$ cat config.mk
export PLATFORM = ihp-sg13g2
export DESIGN_NAME = frame_scheduler
export DESIGN_NICKNAME = d
export VERILOG_FILES = /design/src/rtl/frame_scheduler.sv
export SDC_FILE = /design/constraint.sdc
export NUM_CORES = 1
export LEC_CHECK = 0
export BUFFER_PORTS_ARGS = -buffer_cell sg13g2_buf_1
export CORE_MARGIN = 20
export CORE_UTILIZATION = 43
export CTS_CLUSTER_SIZE = 6
export DETAILED_ROUTE_END_ITERATION = 6
export GPL_ROUTABILITY_DRIVEN = 0
export PLACE_DENSITY_LB_ADDON = 0.25
export SYNTH_ARGS = -nofsm -noshare
export SYNTH_HDL_FRONTEND = slang
export SYNTH_SLANG_ARGS = --single-unit
$ cat constraint.sdc
create_clock -name clk -period 2.35 [get_ports clk]
set_input_delay 0.47 -clock clk [delete_from_list [all_inputs] [get_ports clk]]
set_output_delay 0.47 -clock clk [all_outputs]
set_load 0.02 [all_outputs]
$ cat src/rtl/frame_scheduler.sv
// Issues the per-frame game update tasks one after another during vertical blanking.
// Define FRAME_SCHED_WATCHDOG_EN to abort unfinished sequences on DEADLINE_LINE.
`timescale 1ns/1ps

module frame_scheduler #(
   parameter int N_TASKS       = 4,
   parameter int V_ACTIVE      = 480,
   parameter int DEADLINE_LINE = 520
) (
   input  logic                                         clk,
   input  logic                                         rst,
   input  logic [9:0]                                   y,
   input  logic                                         pause,
   input  logic [N_TASKS-1:0]                           task_done,
   output logic [N_TASKS-1:0]                           task_start,
   output logic                                         busy,
   output logic [(N_TASKS > 1 ? $clog2(N_TASKS) : 1)-1:0] task_idx,
   output logic [15:0]                                  frame_cnt,
   output logic                                         overrun,
   output logic [7:0]                                   overrun_cnt
);

   localparam int IW = (N_TASKS > 1) ? $clog2(N_TASKS) : 1;
   localparam logic [IW-1:0] LAST_IDX = IW'(N_TASKS - 1);
   localparam logic [9:0] VB_LINE = 10'(V_ACTIVE);

   if (!((V_ACTIVE < DEADLINE_LINE) && (DEADLINE_LINE < 525))) begin : g_bad_deadline
      $error("frame_scheduler: DEADLINE_LINE must lie strictly between V_ACTIVE and 525");
   end

   typedef enum logic [1:0] {
      IDLE,
      ISSUE,
      WAIT
   } state_t;

   state_t     state;
   logic [9:0] y_q;
   logic       vb_start;

   // Fires only on the first cycle y shows the blanking line, so once per frame.
   always_comb begin
      vb_start = (y == VB_LINE) && (y_q != VB_LINE);
   end

`ifdef FRAME_SCHED_WATCHDOG_EN
   localparam logic [9:0] DL_LINE = 10'(DEADLINE_LINE);
   logic deadline_hit;

   always_comb begin
      deadline_hit = (y == DL_LINE) && (state != IDLE);
   end
`else
   assign overrun     = 1'b0;
   assign overrun_cnt = 8'd0;
`endif

   always_ff @(posedge clk or negedge rst) begin
      if (!rst) begin
         state       <= IDLE;
         y_q         <= 10'd0;
         task_start  <= '0;
         busy        <= 1'b0;
         task_idx    <= '0;
         frame_cnt   <= 16'd0;
`ifdef FRAME_SCHED_WATCHDOG_EN
         overrun     <= 1'b0;
         overrun_cnt <= 8'd0;
`endif
      end else begin
         y_q        <= y;
         task_start <= '0;
         if (vb_start) begin
            frame_cnt <= frame_cnt + 16'd1;
         end
`ifdef FRAME_SCHED_WATCHDOG_EN
         overrun <= 1'b0;
         // The abort outranks any done strobe arriving in the same cycle.
         if (deadline_hit) begin
            state    <= IDLE;
            busy     <= 1'b0;
            task_idx <= '0;
            overrun  <= 1'b1;
            if (overrun_cnt != 8'hFF) begin
               overrun_cnt <= overrun_cnt + 8'd1;
            end
         end else begin
`else
         begin
`endif
            case (state)
               IDLE: begin
                  if (vb_start && !pause) begin
                     state      <= ISSUE;
                     busy       <= 1'b1;
                     task_idx   <= '0;
                     task_start <= N_TASKS'(1);
                  end
               end
               ISSUE: begin
                  state <= WAIT;
               end
               WAIT: begin
                  if (task_done[task_idx]) begin
                     if (task_idx == LAST_IDX) begin
                        state    <= IDLE;
                        busy     <= 1'b0;
                        task_idx <= '0;
                     end else begin
                        state      <= ISSUE;
                        task_idx   <= task_idx + IW'(1);
                        task_start <= N_TASKS'(1) << (task_idx + IW'(1));
                     end
                  end
               end
               default: begin
                  state    <= IDLE;
                  busy     <= 1'b0;
                  task_idx <= '0;
               end
            endcase
         end
      end
   end

endmodule

==> Yosys cells after proc, flatten, opt, wreduce, memory -nomap -nowiden <==
Index checks and enable logic that the tools add are counted.
{ "op_classes": {"n_addsub": 2, "n_reduce_logical": 7, "muxes": 18, "magnitude_cmp": 1, "shifts": 1, "n_bitwise": 1, "n_eq_ne": 8} }
{ "ops": {"columns": ["op", "count"], "rows": [
  ["$add 16x1->16 const B", 1],
  ["$pmux 2 s3", 2],
  ["$eq 10x9->1 const B", 1],
  ["$mux 2", 5],
  ["$ne 10x9->1 const B", 1],
  ["$mux 4", 2],
  ["$pmux 4 s2", 1],
  ["$mux 1", 6],
  ["$ne 2x2->1 const B", 3],
  ["$eq 2x2->1 const B", 2],
  ["$reduce_and 4->1", 1],
  ["$shl 1x2->4 const A", 1],
  ["$lt 2x3->1 const B", 1],
  ["$pmux 1 s3", 1],
  ["$reduce_and 3->1", 1],
  ["$add 2x1->2 const B", 1],
  ["$bmux 1 s2", 1],
  ["$eq 2x1->1 const B", 1],
  ["$logic_and 1x1->1", 2],
  ["$logic_not 2->1", 1],
  ["$reduce_and 2->1", 1],
  ["$logic_not 1->1", 1],
  ["$not 1->1", 1]
]} }
{ "totals": {"wordCells": 44, "inputBits": 17, "regBits": 35, "output_inout_bits": 32} }

==> Logic depth before layout (Yosys ltp) <==
Gate-level depths: netlist of the first run.
{ "logic_depth": {"ltp_word": 5, "mapped_depth": 5, "depth_no_buf": 4} }

==> Worst setup path before layout of the first run <==
OpenSTA, ideal clock, no wires.
{ "synth_path": {"path_type": "in2reg", "start": "in y[9]", "end": "reg frame_cnt[11]", "setup_time_ns": 0.125, "path_slack_ns": 1.110, "required_time_ns": 2.225, "n_path_buf": 1, "path_stages": 5, "arrival_ns": 1.114, "path_cell_list": "nor4_2 > nand2_1 > buf_4 > nor4_1 > xor2_1"} }
{ "synth_via": {"elab_chain_cells": 2} }
{ "synth_lines": {"columns": ["item", "line", "rtl"], "rows": [
  ["start: declaration", "12", "input logic [9:0] y,"],
  ["$eq 10x9->1", "43", "vb_start = (y == VB_LINE) && (y_q != VB_LINE);"],
  ["$logic_and 1x1->1", "43", null],
  ["end signal: assignment", "74", "frame_cnt <= frame_cnt + 16'd1;"],
  ["end: declaration", "18", "output logic [15:0] frame_cnt,"]
]} }
No other way between the ends.
A chain may end at the register's enable or synchronous reset.

==> Worst setup path in the final report of the first run <==
{ "layout_path": {"start": "in y[9]", "end": "reg frame_cnt[12]"} }
The elaborated chain is that of the path after synthesis.

==> Implementation_results.wiki, run 1 <==
{| class="wikitable"
! Metric !! Value
|-
| Number of buffers created by CTS || 9
|-
| CTS root buffer || sg13g2_buf_4
|-
| Synthesis-to-finish area growth || 15.40%
|-
| Per-instance average area after synthesis || 19.42 um^2
|-
| Starting density of the core || a little under half
|-
| Synth cell types || 24
|-
| Result of the run || finished, final reports clean
|-
| Proportion of netlist area held by the largest area contributor || 59.66%
|-
| Hold Fails Final Rpt || 0
|-
| Die boundary width || ~120 um
|-
| Clock insertion delay at the later pin of the skew report || 0.22 ns
|-
| Placed wire-length estimate after detailed placement || slightly below 4000 um
|-
| Final Instance Count excl. Fillers || approximately 200
|-
| List of cells traversed by the critical path || buf_1, nor4_2, nand2_1, buf_1, nor4_1, xor2_1
|-
| Area of the core region || roughly 0.006 mm^2
|-
| Crit Path Class || input pin to flop
|-
| Most Frequent Cell on Critical Path || sg13g2_buf_1
|-
| Tot Pwr || between 1000 and 1500 uW
|-
| # resized after CTS || 0
|-
| Wire length after detailed routing || between 4000 and 5000 um
|-
| Clk sink count || 35
|-
| CP bufs+invs || 2
|-
| Synthesis-stage register bit count || 35
|-
| Highest attainable clock frequency || about 0.76 GHz
|-
| Crit path capture type || flop
|-
| Reg clk slew, reported paths || about 0.04 ns
|-
| TritonRoute pass-1 iters || 4
|-
| Largest fanout on the critical path || 8
|-
| RSZ-0062 raised after global routing || false
|-
| NumNets Final || about 220
|-
| Slowest stage cell, crit path || sg13g2_nor4_1
|-
| DRC violations left || 0
|-
| Type of the most critical hold path || flop to flop
|-
| Worst IR Drop VDD || ~2900 uV
|-
| Areal power density over the cells || 391.3 mW/mm^2
|-
| Worst setup timing slack at the placement stage || 0.8160 ns
|-
| Post-synthesis cell area || roughly 0.0029 mm^2
|-
| Number of primary I/O pins || 49
|-
| Starting DRT DRC Count || 48
|-
| Most frequently used flop master after synthesis || sg13g2_dfrbpq_1
|-
| Cell types occupying the most area after synthesis || sg13g2_dfrbpq_1 60%, sg13g2_xor2_1 6.6%, sg13g2_nor4_1 5.7%
|-
| GRT Total Usage || just over 5%
|-
| Cell type contributing the most total cell area after synthesis || sg13g2_dfrbpq_1
|-
| Number of hold-repair buffers added at the cts stage || 0
|-
| Post-route ant nets || 0
|-
| Global-route congestion overflow total || 0
|-
| Count of pins over their slew limit || 0
|-
| Max-cap check violation count || 0
|-
| First-pass GRT wire length || just under 8000 um
|-
| Final total negative setup slack || 0 ns
|-
| Required time reported for the critical path endpoint || roughly 2.5 ns
|-
| Number of vias after detailed routing || about 1200
|-
| Number of inserted diodes || 0
|-
| Slew headroom || about nine tenths
|-
| Seq/Total Area, Yosys || about three fifths
|-
| Cell count after synthesis || ~150
|-
| Instance count after placement with tap cells included || around 190
|-
| # Post-CTS Setup Buffers || 0
|-
| DIE AREA || ~0.015 mm^2
|-
| Clock tree from TritonCTS || done
|-
| Slack of the critical path || 1.034 ns
|-
| Site row count || 20
|-
| Average wire length per cell after detail routing || roughly 25 um
|-
| Number of warnings printed during yosys synthesis || 1
|-
| Largest incremental delay on the critical path || about 0.23 ns
|-
| Clock skew || about 0.0039 ns
|-
| Number of global-route vias before repair || 1221
|-
| Largest delay share family, worst path || simple AND/OR/NAND/NOR gates
|-
| Pin count of the biggest net entering global routing || 9
|-
| Actual transition at the worst max-transition pin || about 0.28 ns
|-
| Initial antenna violation count || 0
|-
| Final period util || 56.00%
|-
| Maximum number of buffers from clock root to sink || 2
|-
| Critical path data arrival time || 1.41 ns
|-
| Number of port buffers || 39
|-
| Number of well taps || 0
|-
| Die H || 121.8 um
|-
| Min cycle time layout || between 1 and 1.5 ns
|-
| Max-fanout violation count || 0
|-
| Standby leakage power || 0.1918 uW
|-
| Level count of the clock H-tree || 3
|-
| Share of final-layout standard cells stronger than drive strength 1 || 5.419%
|-
| Final-report setup violation count || 0
|-
| Vias/cell || between 5 and 6
|-
| Sort of element at the start of the critical path || input pin
|}
-- metrics by stage --
step	instance area [um^2]	hold slack [ns]	util, %
global placement	3159	0.2654	51.51
floorplan	2932	0.3075	-
detailed placement	3159	0.2772	51.51
CTS	3317	0.2882	54.08
finish	3317	0.2836	54.08
global route	3317	0.3069	54.08
-- synth_stat cells, types with 2 or more instances --
| library cell | count |
|---|---|
| sg13g2_o21ai_1 | 4 |
| sg13g2_a21oi_1 | 2 |
| sg13g2_and4_1 | 3 |
| sg13g2_nor2_1 | 6 |
| sg13g2_nor4_2 | 2 |
| sg13g2_dfrbpq_1 | 35 |
| sg13g2_nor3_1 | 6 |
| sg13g2_inv_1 | 8 |
| sg13g2_buf_2 | 3 |
| sg13g2_nand3_1 | 6 |
| sg13g2_nand4_1 | 7 |
| sg13g2_xnor2_1 | 3 |
| sg13g2_nor4_1 | 15 |
| sg13g2_xor2_1 | 13 |
| sg13g2_and2_1 | 2 |
| sg13g2_nand2b_1 | 4 |
| sg13g2_mux2_1 | 3 |
| sg13g2_nand2_1 | 10 |
| sg13g2_buf_1 | 11 |
-- kinds of logic (layout without fill, tap and decap cells) --
logic type      Yosys count  in the layout  share of synthesized area [%]
compound gates            6              6                          1.894
xor+xnor                 16             16                          8.081
buf+inv                  23             70                          5.745
flops                    35             35                          59.66
mux                       3              3                          1.894
other cells               1              9                         0.2525
simple gates             64             64                          22.47
-- cells in the final DEF, fill, tap and decap left out --
| cell type | Yosys | routed |
|---|---|---|
| sg13g2_buf_1 | 11 | 48 |
| sg13g2_dfrbpq_1 | 35 | 35 |
| sg13g2_nor4_1 | 15 | 15 |
| sg13g2_inv_1 | 8 | 13 |
| sg13g2_xor2_1 | 13 | 13 |
| sg13g2_nand2_1 | 10 | 10 |
| sg13g2_tielo | 1 | 9 |
| sg13g2_buf_4 | 1 | 9 |
| sg13g2_nand4_1 | 7 | 7 |
| sg13g2_nor3_1 | 6 | 6 |
| sg13g2_nor2_1 | 6 | 6 |
| sg13g2_nand3_1 | 6 | 6 |
| sg13g2_nand2b_1 | 4 | 4 |
| sg13g2_o21ai_1 | 4 | 4 |
| sg13g2_and4_1 | 3 | 3 |
| sg13g2_mux2_1 | 3 | 3 |
| sg13g2_xnor2_1 | 3 | 3 |
| sg13g2_nor4_2 | 2 | 2 |
| sg13g2_and2_1 | 2 | 2 |
| sg13g2_a21oi_1 | 2 | 2 |
| sg13g2_or4_1 | 1 | 1 |
| sg13g2_and3_1 | 1 | 1 |
| sg13g2_or3_1 | 1 | 1 |
-- worst paths after layout --
path                                    start             to  slack [ns]  cells past startpoint
min in group asynchronous                 rst    task_idx[0]        0.54                      1
worst min register to register  frame_cnt[12]  frame_cnt[12]        0.28                      1
max in group asynchronous                 rst         y_q[9]        1.26                      3
worst max register to register         y_q[9]   frame_cnt[4]        1.13                      5
worst min-delay path            frame_cnt[12]  frame_cnt[12]        0.28                      1
worst max-delay path                     y[9]  frame_cnt[12]        1.03                      6
-- state kept, by name, summed over array words and instances, names as in the netlist --
name / cells
busy: 1
frame_cnt: 16
state: 2
task_idx: 2
task_start: 4
y_q: 10
-- cell type report --
class                   instances  area [um^2]
flip-flops and latches         35         1715
inverters                       8        43.55
clock inverters                 5        27.22
multi-input cells              89        987.0
repair buffers                 48        348.4
fillers                       333         2816
clock buffers                   9        130.6
tie cells                       9        65.32
-- report_power, final --
group / switching [uW] / internal [uW]
logic: 84.7 / 50.2
registers: 29.6 / 848
clock network: 139 / 146
-- layer usage --
| metal | wire length (um) | global-route usage, % |
|---|---|---|
| Metal5 | 0 | 0 |
| Metal4 | 69 | 0 |
| Metal3 | 2205 | 7.624 |
| Metal2 | 2703 | 13.32 |
Note: power is estimated with default switching activity, not from simulation.
==> inputs of run 2 (changes only) <==
==> constraint.sdc (replaced) <==
create_clock -name clk -period 1.2 [get_ports clk]
set_input_delay 0.24 -clock clk [delete_from_list [all_inputs] [get_ports clk]]
set_output_delay 0.24 -clock clk [all_outputs]
set_load 0.02 [all_outputs]
==> run 2 against run 1 <==
Against the previous run: clock power grew 96%; flip-flop and latch count unchanged; combinational power grew 100%; global-route usage is 0.064 points higher; routed wire length grew 5.7%; register-to-register slack got worse by 1.1 ns; worst setup slack worse by 0.97 ns; cell count rose by 5.4%; via count grew 4.9%; critical path depth stayed put; total power increased by 96%.
==> Implementation_results.wiki, run 2 (synthesis results as in run 1) <==
{| class="wikitable"
! Metric !! Value
|-
| Fraction of power consumed by the clock network || 21.9% (was 22.0%)
|-
| Int Power || 2050 uW (was 1045 uW)
|-
| Final period util || 94.97%
|-
| Maximum number of buffers from clock root to sink || 2 (unchanged)
|-
| Regs by FF count || frame_cnt: 16 flops, y_q: 10 flops, task_start: 4 flops (unchanged)
|-
| TritonRoute pass-1 iters || 4 (unchanged)
|-
| Max-fanout violation count || 0 (unchanged)
|-
| Required time reported for the critical path endpoint || 1.30 ns (was 2.45 ns)
|-
| Average wire length per cell after detail routing || 24.59 um (was 24.53 um)
|-
| Area of the core region || 0.006133 mm^2 (unchanged)
|-
| Wire length after detailed routing || 5263 um (was 4979 um)
|-
| Wire length on Metal3 || 2379 um (was 2205 um)
|-
| Max reg flops || 16 (unchanged)
|-
| Min cycle time layout || between 1 and 1.5 ns
|-
| Crit path capture type || flop (unchanged)
|-
| Slew headroom || 90.72% (was 88.93%)
|-
| Largest fanout on the critical path || 8 (unchanged)
|-
| Initial antenna violation count || 0 (unchanged)
|-
| Count of pins over their slew limit || 0 (unchanged)
|-
| Number of global-route vias before repair || 1304 (was 1221)
|-
| Number of hold-repair buffers added at the cts stage || 0 (unchanged)
|-
| Comb power frac || 10.6% (was 10.4%)
|-
| Reg clk slew, reported paths || 0.04 ns (about the same)
|-
| Clk sink count || 35 (unchanged)
|-
| Post-route ant nets || 0 (unchanged)
|-
| Largest incremental delay on the critical path || 0.21 ns (was 0.23 ns)
|-
| Count of cell instances traversed by the critical path || 6 (unchanged)
|-
| Hold Fails Final Rpt || 0 (unchanged)
|-
| Highest attainable clock frequency || roughly 0.88 GHz
|-
| Vias/cell || 5.818 (was 5.847)
|-
| RSZ-0062 raised after global routing || true (was false)
|-
| Number of well taps || 0 (unchanged)
|-
| Cells on Worst Hold Path || 1 (unchanged)
|-
| Most used cells in the layout excluding fill and tap cells || 52 x sg13g2_buf_1, 35 x sg13g2_dfrbpq_1, 13 x sg13g2_inv_1, 13 x sg13g2_xor2_1, 12 x sg13g2_nor4_1 (was 48 x sg13g2_buf_1, 35 x sg13g2_dfrbpq_1, 15 x sg13g2_nor4_1)
|-
| Fin area || 0.003467 mm^2 (was 0.003317 mm^2)
|-
| First-pass GRT wire length || 8013 um (was 7840 um)
|-
| Starting DRT DRC Count || 37 (was 48)
|-
| Largest delay share family, worst path || simple AND/OR/NAND/NOR gates (unchanged)
|-
| Clock skew || 0.004270 ns (was 0.003879 ns)
|-
| Site row count || 20 (unchanged)
|-
| Max-cap check violation count || 0 (unchanged)
|-
| Type of the most critical hold path || input pin to flop (was flop to flop)
|-
| Number of vias after detailed routing || 1245 (was 1187)
|-
| Result of the run || finished, final reports clean (unchanged)
|-
| Final Instance Count excl. Fillers || 214 (was 203)
|-
| DRC violations left || 0 (unchanged)
|-
| Crit Path Class || flop to flop (was input pin to flop)
|-
| Final-layout fill cell count || 326 (was 333)
|-
| Footprint of the multi-input gates || 0.001020 mm^2 (was 987.0 um^2)
|-
| Metal4 layer wire length in the routed design || 145 um (was 69 um)
|-
| NumNets Final || 228 (was 217)
|-
| Instance area after placement || 0.003270 mm^2 (was 0.003159 mm^2)
|-
| Instance count after placement with tap cells included || 200 (was 189)
|-
| Fraction of power consumed by sequential logic || 67.4% (was 67.6%)
|-
| Net Sw Power || 497.0 uW (was 252.9 uW)
|-
| Worst IR Drop VDD || 6687 uV (was 2860 uV)
|-
| Final-report setup violation count || 0 (unchanged)
|-
| Level count of the clock H-tree || 3 (unchanged)
|-
| Sort of element at the start of the critical path || flop (was input pin)
|-
| Register with the highest flop count || frame_cnt (unchanged)
|-
| Number of primary I/O pins || 49 (unchanged)
|-
| Global-route congestion overflow total || 0 (unchanged)
|-
| Flip-flop and latch area || 0.001715 mm^2 (unchanged)
|-
| Clock insertion delay at the later pin of the skew report || 0.22 ns (about the same)
|-
| Number of port buffers || 39 (unchanged)
|-
| Share of final-layout standard cells stronger than drive strength 1 || 9.813% (was 5.419%)
|-
| Leading cell type in the layout, fill and taps excluded || sg13g2_buf_1 (unchanged)
|-
| DIE AREA || 0.01482 mm^2 (unchanged)
|-
| Number of buffers created by CTS || 9 (unchanged)
|-
| GRT Total Usage || 5.125% (was 5.061%)
|-
| Placed wire-length estimate after detailed placement || 4093 um (was 3917 um)
|-
| Post-layout utilization of the core || 56.54% (was 54.08%)
|-
| Die H || 121.8 um (unchanged)
|-
| Clock tree from TritonCTS || done (unchanged)
|-
| Die boundary width || 121.8 um (unchanged)
|-
| R2r worst-path depth || 6 (was 5)
|-
| Switching share of power || 19.51% (was 19.49%)
|-
| Actual transition at the worst max-transition pin || 0.2326 ns (was 0.2776 ns)
|-
| Worst setup timing slack at the placement stage || -0.04773 ns (was 0.8160 ns)
|-
| Standby leakage power || 0.1831 uW (was 0.1918 uW)
|-
| Slack of the critical path || 0.06034 ns (was 1.034 ns)
|-
| Tot Pwr || 2548 uW (was 1298 uW)
|-
| Pin count of the biggest net entering global routing || 9 (unchanged)
|-
| List of cells traversed by the critical path || and4_1, nand3_1, buf_4, buf_1, nor4_1, xor2_1 (was buf_1, nor4_2, nand2_1, buf_1, nor4_1, xor2_1)
|-
| Number of inserted diodes || 0 (unchanged)
|-
| Synthesis-to-finish area growth || 20.64% (was 15.40%)
|-
| Areal power density over the cells || 734.7 mW/mm^2 (was 391.3 mW/mm^2)
|-
| Wire length the detailed router placed on Metal2 || 2738 um (was 2703 um)
|-
| Starting density of the core || 46.86% (unchanged)
|-
| CTS root buffer || sg13g2_buf_4 (unchanged)
|-
| Slowest stage cell, crit path || sg13g2_dfrbpq_1 (was sg13g2_nor4_1)
|-
| CP bufs+invs || 2 (unchanged)
|-
| Critical path data arrival time || 1.24 ns (was 1.41 ns)
|}
## run 2: cell types whose count changed in the layout (fill, tap and decap cells not counted)
cell,delta
sg13g2_nor4_1,-3
sg13g2_nor4_2,+3
sg13g2_buf_2,+4
sg13g2_buf_8,+1
sg13g2_buf_1,+4
sg13g2_buf_4,+2
## run 2: what timing repair did
item / 4_1_cts / 5_1_grt
endpoints found under the setup margin: 0 / 7
gates resized for setup: 0 / 5
setup buffers: 0 / 0
## run 2: cell type report
type / instances / area share, %
Clock buffer: 9 / 3.768
Clock inverter: 5 / 0.7849
Inverter: 8 / 1.256
Multi-Input combinational cell: 89 / 29.41
Sequential cell: 35 / 49.45
Tie cell: 9 / 1.884
Timing Repair Buffer: 59 / 13.45
## run 2: per-layer routing
layer | vias up | global-route usage, % | part of all wire, %
Metal1 | 657 | - | -
Metal2 | 557 | 12.89 | 52
Metal3 | 31 | 8.170 | 45
Metal4 | 0 | 0 | 2.8
Metal5 | - | 0 | 0
## run 2: final timing paths
path	start	endpoint	slack [ns]
worst min-delay path	y[7]	y_q[7]	0.11
max in group asynchronous	rst	frame_cnt[15]	0.60
worst max-delay path	frame_cnt[3]	frame_cnt[13]	0.06
worst max register to register	frame_cnt[3]	frame_cnt[13]	0.06
min in group asynchronous	rst	task_start[1]	0.30
worst min register to register	frame_cnt[15]	frame_cnt[15]	0.28
## run 2: power groups by stage
stage	sequential [uW]	clock, uW	combinational, uW
global route	1720	631	302
finish	1720	559	271
detailed placement	1730	0	271
global placement	1730	0	265
CTS	1720	575	270
floorplan	1740	0	167
## run 2: stage by stage
step | setup TNS, ns | hold WS (ns)
after floorplan | 0 | 0.2722
after global placement | 0 | 0.2642
after detailed placement | -0.06505 | 0.2721
after CTS | 0 | 0.09732
after global routing | -0.04639 | 0.08304
final | 0 | 0.1077
